<file path="src/rtl/fft8_frame_ctrl.sv">
// Frame controller for an external 8-point FFT core: gathers 8 input samples,
// presents them to the core for CORE_LAT clocks, then streams the 8 result bins.
`timescale 1ns/1ps

module fft8_frame_ctrl #(
    parameter int CORE_LAT = 5
) (
    input  logic         clk,
    input  logic         rst,
    input  logic         in_valid,
    output logic         in_ready,
    input  logic [17:0]  in_re,
    input  logic [17:0]  in_im,
    output logic [143:0] core_xr,
    output logic [143:0] core_xi,
    input  logic [287:0] core_or,
    input  logic [287:0] core_oi,
    output logic         out_valid,
    input  logic         out_ready,
    output logic [35:0]  out_re,
    output logic [35:0]  out_im,
    output logic [2:0]   out_idx,
    output logic         out_last,
    output logic         busy,
    output logic [15:0]  frame_cnt
);

    localparam logic [3:0] LAT = 4'(CORE_LAT);

    typedef enum logic [1:0] {
        ST_LOAD   = 2'd0,
        ST_RUN    = 2'd1,
        ST_UNLOAD = 2'd2
    } state_t;

    state_t state_reg;
    state_t state_next;

    logic [2:0]   ld_idx_reg;
    logic [3:0]   run_cnt_reg;
    logic [2:0]   out_idx_reg;
    logic [15:0]  frame_cnt_reg;
    logic [143:0] core_xr_reg;
    logic [143:0] core_xi_reg;

    logic [17:0]  shadow_re_reg [0:6];
    logic [17:0]  shadow_im_reg [0:6];
    logic [35:0]  bin_re_reg    [0:7];
    logic [35:0]  bin_im_reg    [0:7];

    logic [143:0] frame_re;
    logic [143:0] frame_im;

    logic accept;
    logic last_accept;
    logic capture;
    logic out_hs;
    logic last_hs;

    assign accept      = in_valid & in_ready;
    assign last_accept = accept & (ld_idx_reg == 3'd7);
    assign capture     = (state_reg == ST_RUN) & (run_cnt_reg == LAT);
    assign out_hs      = out_valid & out_ready;
    assign last_hs     = out_hs & out_last;

    // The frame handed to the core is the 7 shadow slots plus the sample on the wire.
    genvar gi;
    generate
        for (gi = 0; gi < 7; gi++) begin : g_shadow
            always_ff @(posedge clk) begin
                if (rst) begin
                    shadow_re_reg[gi] <= '0;
                    shadow_im_reg[gi] <= '0;
                end else if (accept && (ld_idx_reg == 3'(gi))) begin
                    shadow_re_reg[gi] <= in_re;
                    shadow_im_reg[gi] <= in_im;
                end
            end
            assign frame_re[18*gi +: 18] = shadow_re_reg[gi];
            assign frame_im[18*gi +: 18] = shadow_im_reg[gi];
        end
    endgenerate

    assign frame_re[143:126] = in_re;
    assign frame_im[143:126] = in_im;

    generate
        for (gi = 0; gi < 8; gi++) begin : g_bins
            always_ff @(posedge clk) begin
                if (rst) begin
                    bin_re_reg[gi] <= '0;
                    bin_im_reg[gi] <= '0;
                end else if (capture) begin
                    bin_re_reg[gi] <= core_or[36*gi +: 36];
                    bin_im_reg[gi] <= core_oi[36*gi +: 36];
                end
            end
        end
    endgenerate

    always_ff @(posedge clk) begin
        if (rst) begin
            state_reg <= ST_LOAD;
        end else begin
            state_reg <= state_next;
        end
    end

    always_comb begin
        state_next = state_reg;
        case (state_reg)
            ST_LOAD:   if (last_accept) state_next = ST_RUN;
            ST_RUN:    if (capture)     state_next = ST_UNLOAD;
            ST_UNLOAD: if (last_hs)     state_next = ST_LOAD;
            default:                    state_next = ST_LOAD;
        endcase
    end

    // in_ready is gated by rst directly so no sample can be offered during reset.
    always_comb begin
        in_ready  = (state_reg == ST_LOAD) & ~rst;
        out_valid = (state_reg == ST_UNLOAD);
        out_last  = (state_reg == ST_UNLOAD) & (out_idx_reg == 3'd7);
        busy      = (state_reg != ST_LOAD);
        out_re    = bin_re_reg[out_idx_reg];
        out_im    = bin_im_reg[out_idx_reg];
    end

    always_ff @(posedge clk) begin
        if (rst) begin
            ld_idx_reg    <= '0;
            run_cnt_reg   <= '0;
            out_idx_reg   <= '0;
            frame_cnt_reg <= '0;
            core_xr_reg   <= '0;
            core_xi_reg   <= '0;
        end else begin
            if (last_accept) begin
                ld_idx_reg  <= '0;
                run_cnt_reg <= '0;
                core_xr_reg <= frame_re;
                core_xi_reg <= frame_im;
            end else begin
                if (accept) begin
                    ld_idx_reg <= ld_idx_reg + 3'd1;
                end
                if (state_reg == ST_RUN) begin
                    run_cnt_reg <= run_cnt_reg + 4'd1;
                end
            end

            if (capture) begin
                out_idx_reg <= '0;
            end else if (last_hs) begin
                out_idx_reg   <= '0;
                frame_cnt_reg <= frame_cnt_reg + 16'd1;
            end else if (out_hs) begin
                out_idx_reg <= out_idx_reg + 3'd1;
            end
        end
    end

    assign core_xr   = core_xr_reg;
    assign core_xi   = core_xi_reg;
    assign out_idx   = out_idx_reg;
    assign frame_cnt = frame_cnt_reg;

endmodule

</file>
<file path="config.mk">
export PLATFORM = ihp-sg13g2
export DESIGN_NAME = fft8_frame_ctrl
export DESIGN_NICKNAME = d
export VERILOG_FILES = /design/src/rtl/fft8_frame_ctrl.sv
export SDC_FILE = /design/constraint.sdc
export NUM_CORES = 2
export LEC_CHECK = 0
export BUFFER_PORTS_ARGS = -buffer_cell sg13g2_buf_4
export CAP_MARGIN = 5
export CORE_MARGIN = 22
export CORE_UTILIZATION = 60
export DETAILED_ROUTE_END_ITERATION = 10
export PLACE_DENSITY = 0.85
export SYNTH_ARGS = -nofsm -noshare
export SYNTH_HDL_FRONTEND = slang
export SYNTH_SLANG_ARGS = --single-unit
</file>
<file path="constraint.sdc">
create_clock -name clk -period 2.27 [get_ports clk]
set_input_delay 0.227 -clock clk [delete_from_list [all_inputs] [get_ports clk]]
set_output_delay 0.227 -clock clk [all_outputs]
set_load 0.05 [all_outputs]
</file>
Word-level counts from Yosys, hierarchy flattened:

Memories as Yosys holds them, arrays and structs flattened. A register that Yosys moved wholly into a read port is not among the register bits.
Index checks and enable logic that the tools add are counted.

* muxes and demuxes: 64
* equality and inequality tests: 14
* $add $sub $neg: 4
* bitwise logic cells: 39
* reduce and logical (&&, ||, !) cells: 14

Operators by type and width (count)
* 36-bit two-way mux: 16
* 18-bit two-way mux: 14
* 1-bit bitwise OR: 30
* 1-bit two-way mux: 26
* 16-bit by 1-bit adder with 16-bit output (second input constant): 1
* 3-bit == test (second input constant): 5
* 3-bit two-way mux: 4
* 1-bit AND: 7
* 1-bit logical AND: 7
* 3-bit by 1-bit adder with 3-bit output (second input constant): 2
* 3-bit by 2-bit == test with 1-bit output (second input constant): 2
* 2-bit two-way mux: 3
* 2-bit case mux with 3 select lines: 1
* 4-bit by 1-bit adder with 4-bit output (second input constant): 1
* 4-bit by 3-bit == test with 1-bit output (second input constant): 1
* 2-bit inequality test (second input constant): 2
* 3-bit by 1-bit == test with 1-bit output (second input constant): 1
* 3-bit zero test: 1
* 3-bit AND reduction: 1
* 3-bit OR reduction: 1
* 2-bit by 1-bit == test with 1-bit output (second input constant): 1
* 2-bit == test (second input constant): 1
* 2-bit zero test: 1
* 2-bit by 1-bit inequality test with 1-bit output (second input constant): 1
* other kinds (4): 5

* RAM bits: 828
* logic and storage cells: 146
* memories: 4
* output and inout bits: 383
* register bits after elaboration: 316
* bits of input ports: 616

Memories
* bin_im_reg: depth 8, width 36, rd ports 1, clocked after Yosys merged registers in 1, wr ports 8, RTL line 49 `logic [35:0] bin_im_reg [0:7];`
* bin_re_reg: depth 8, width 36, rd ports 1, clocked after Yosys merged registers in 1, wr ports 8, RTL line 48 `logic [35:0] bin_re_reg [0:7];`
* shadow_im_reg: depth 7, width 18, rd ports 7, clocked after Yosys merged registers in 7, wr ports 7, RTL line 47 `logic [17:0] shadow_im_reg [0:6];`
* shadow_re_reg: depth 7, width 18, rd ports 7, clocked after Yosys merged registers in 7, wr ports 7, RTL line 46 `logic [17:0] shadow_re_reg [0:6];`

Logic depth before layout (Yosys ltp):

* depth after elaboration: 8
* mapped depth: 10
* mapped depth without buffers: 4

Worst setup path before layout:

OpenSTA, ideal clock, no wires.

* kind: reg-to-output
* start: register out_idx_reg[0] (netlist: out_idx[0])
* end: output out_last
* data required time: 2.043 ns
* buffers on the path: 1
* cell stages (with the launch flop): 4
* path slack: 0.928 ns
* arrival time: 1.115 ns
* cells stage by stage: dfrbpq_1 > buf_4 > nand3_1 > nor3_1

* word-level cells in the longest chain between the ends: 2

RTL lines
* start: declaration: RTL line 41 `logic [2:0] out_idx_reg;`
* start signal: assignment: RTL line 158 `out_idx_reg <= out_idx_reg + 3'd1;`
* 3-bit == test: RTL line 123 `out_last = (state_reg == ST_UNLOAD) & (out_idx_reg == 3'd7);`
* 1-bit AND: RTL line 123
* end: declaration: RTL line 23 `output logic out_last,`

Every way passes these cells.

==> results.txt <==
Status: complete, but fails checks
Failing checks: fanout limit
Top-level port count: 999
DPL Wire Length: 206000 um
FF+latch count, synth: 1147
Total CTS buffers: 193
Sequential fraction of the synthesis area: 54.0%
Remaining DRCs: 0
Max clock buf depth: 4
Final Hold Fails: 0
Htree depth: 5
Worst Path Required: 2.04 ns
Post-Synthesis Cells: 5344
Vias/cell: 6.68
Syn avg cell area: 19.5 um^2
DRT iter0 DRCs: 6746
Core area: 173000 um^2
Clock power share: 40.8%
Setup ws final: 0.0703 ns
Routed wire length: 361000 um
Internal power: 42.2 mW
Die Width: 461 um
Actual slew at the worst max-slew pin: 0.475 ns
DP Worst Slack: 0.350 ns
CTS root buf: buf_16
Hold_ws: 0.0765 ns
CTS Sinks: 1147
Maxcap violations: 0
Synth unique cells: 34
Floorplan die height: 461 um
TritonCTS clock tree: done
Post-Syn Area: 104000 um^2
Wirelength per Cell: 42.5 um
First-pass GRT wire length: 473000 um
Worst path arrival time: 1.97 ns
Leakage: 3430 nW
F_max: 0.455 GHz
Part of the power in registers: 54.5%
Post-CTS setup buffers: 0
# setup viols final: 0
Setup Skew: 0.0264 ns
Via count: 56800
Startpoint types: register
Power Density: 356 nW/um^2
Dpl cell area: 122000 um^2
Post-DRT Antenna Nets: 0
Post-route cell area: 142000 um^2
Placer Congestion: 0.582
Total grt overflow: 0
Crit Path Class: register to primary output
Most common cell after layout, fill and taps aside: nand2_1
IO buf count: 998
Synth warnings: 5
NetSw: 8.34 mW
Clk pin slew, worst setup/hold paths: 0.02 ns
Well Taps: 0
Die footprint: 212000 um^2
Max VDD drop: 13.0 mV
Final min period: 2.20 ns
Critical-path maximum fanout: 8
Switching share of total power: 16.5%
First-pass DRT Iterations: 6
Comb pwr share: 4.7%
Layout cell share with drive strength beyond 1: 23.0%
Initial core utilization: 60.2%
Worst-Skew Late Latency: 0.44 ns
Most frequent cells in the layout: 1628 x nand2_1, 1147 x tiehi, 1145 x dfrbpq_1
Syn-to-layout area delta: 36.2%
Pins over their fanout limit: 1
Initial antenna violation count: 3
Final worst path period share: 96.9%
Type of the worst min-delay path: primary input to register
Num rows: 110
Crit path capture type: primary output
Overall routing resource usage: 20.1%
Final #Nets: 9102
Largest net degree at the start of global routing: 17
Rel. slew slack: 81.1%
Ys flop type: dfrbpq_1
Sum Neg Setup Slack: 0 ns
Number of global-route vias before repair: 53500
Pins over their slew limit: 0
[per-layer routing]
layer / routed length (um) / track usage [%] / vias up / part of all wire, %
Metal2: 159000 / 48.8 / 26900 / 44
Metal5: 3660 / 0.317 / - / 1.0
Metal4: 64000 / 7.19 / 356 / 18
Metal3: 134000 / 26.8 / 5654 / 37
Metal1: - / - / 23900 / -
[cell usage after synthesis (4+ instances only)]
cell      number  area share (%)
a21oi_2      297             4.1
mux2_1        73             1.3
buf_2         33            0.29
a21oi_1      574             5.0
buf_16       106             4.6
nor4_2        10            0.21
nand3b_1       4           0.049
nor3_1        11           0.096
dfrbpq_1    1147              54
o21ai_1      258             2.2
xnor2_1       16            0.22
buf_1        191             1.3
nor2_1        20            0.14
buf_4         49            0.68
nand3_1        8           0.070
nand4_1        7           0.073
buf_8        119             2.7
mux4_1       144             5.3
inv_1         10           0.052
nand2_2      356             3.7
nand2b_1     256             2.2
nand2_1     1628              11
[cell families (layout without fill, tap and decap cells)]
group | Yosys count | in the layout | synth area share, %
multiplexers | 217 | 217 | 6.54
flip-flops | 1147 | 1147 | 54.0
other | 1 | 1149 | 0.00697
AND/OR/NAND/NOR | 2321 | 2321 | 18.2
XOR/XNOR | 19 | 19 | 0.265
AO/OA/AOI/OAI | 1131 | 1131 | 11.4
buffers and inverters | 508 | 2519 | 9.67
[critical path, cell delays in order (launching register included)]
cell and delay, ns:
dfrbpq_2 0.30, buf_8 0.15, buf_1 0.39, mux4_1 0.38, mux2_1 0.20, buf_4 0.14
[layout make-up]
class	instances	area (um^2)
multi-input combinational	3688	37900
timing repair buffer	2299	29800
sequential	1147	56200
fill	5050	31200
clock buffer	210	9530
tie	1147	8320
antenna	2	10.9
inverter	10	54.4
[metrics by stage]
| step | std cells | power, mW | util (%) |
|---|---|---|---|
| finish | 8503 | 50.6 | 82.0 |
| global route | 8502 | 51.1 | 82.0 |
| CTS | 8501 | 49.5 | 82.0 |
| detailed placement | 7679 | 29.2 | 70.7 |
| global placement | 7677 | 29.2 | 70.7 |
| floorplan | 6490 | 28.4 | - |
[power by group through the flow]
stage	registers (mW)	logic, mW	clock network, mW
global route	27.6	2.46	21.0
floorplan	27.8	0.606	0
detailed placement	27.8	1.38	0
finish	27.6	2.37	20.6
global placement	27.8	1.37	0
CTS	27.6	2.10	19.8
[path summary, 6_finish.rpt]
path | to | cells after the start | slack (ns) | from
min reg2reg | core_xi[97] | 2 | 0.29 | shadow_im_reg[5][7]
max | out_im[1] | 5 | 0.07 | register
min | bin_im_reg[4][34] | 3 | 0.08 | core_oi[178]
max reg2reg | bin_re_reg[1][12] | 8 | 0.14 | state_reg[1]
[what timing repair did]
action / 4_1_cts / 5_1_grt
endpoints found under the setup margin: 28 / 11
gates cloned: 0 / 0
hold endpoints to repair: 849 / 0
hold buffers: 612 / 0
gates resized for setup: 1 / 5
Power figures use the tool's default switching activity.
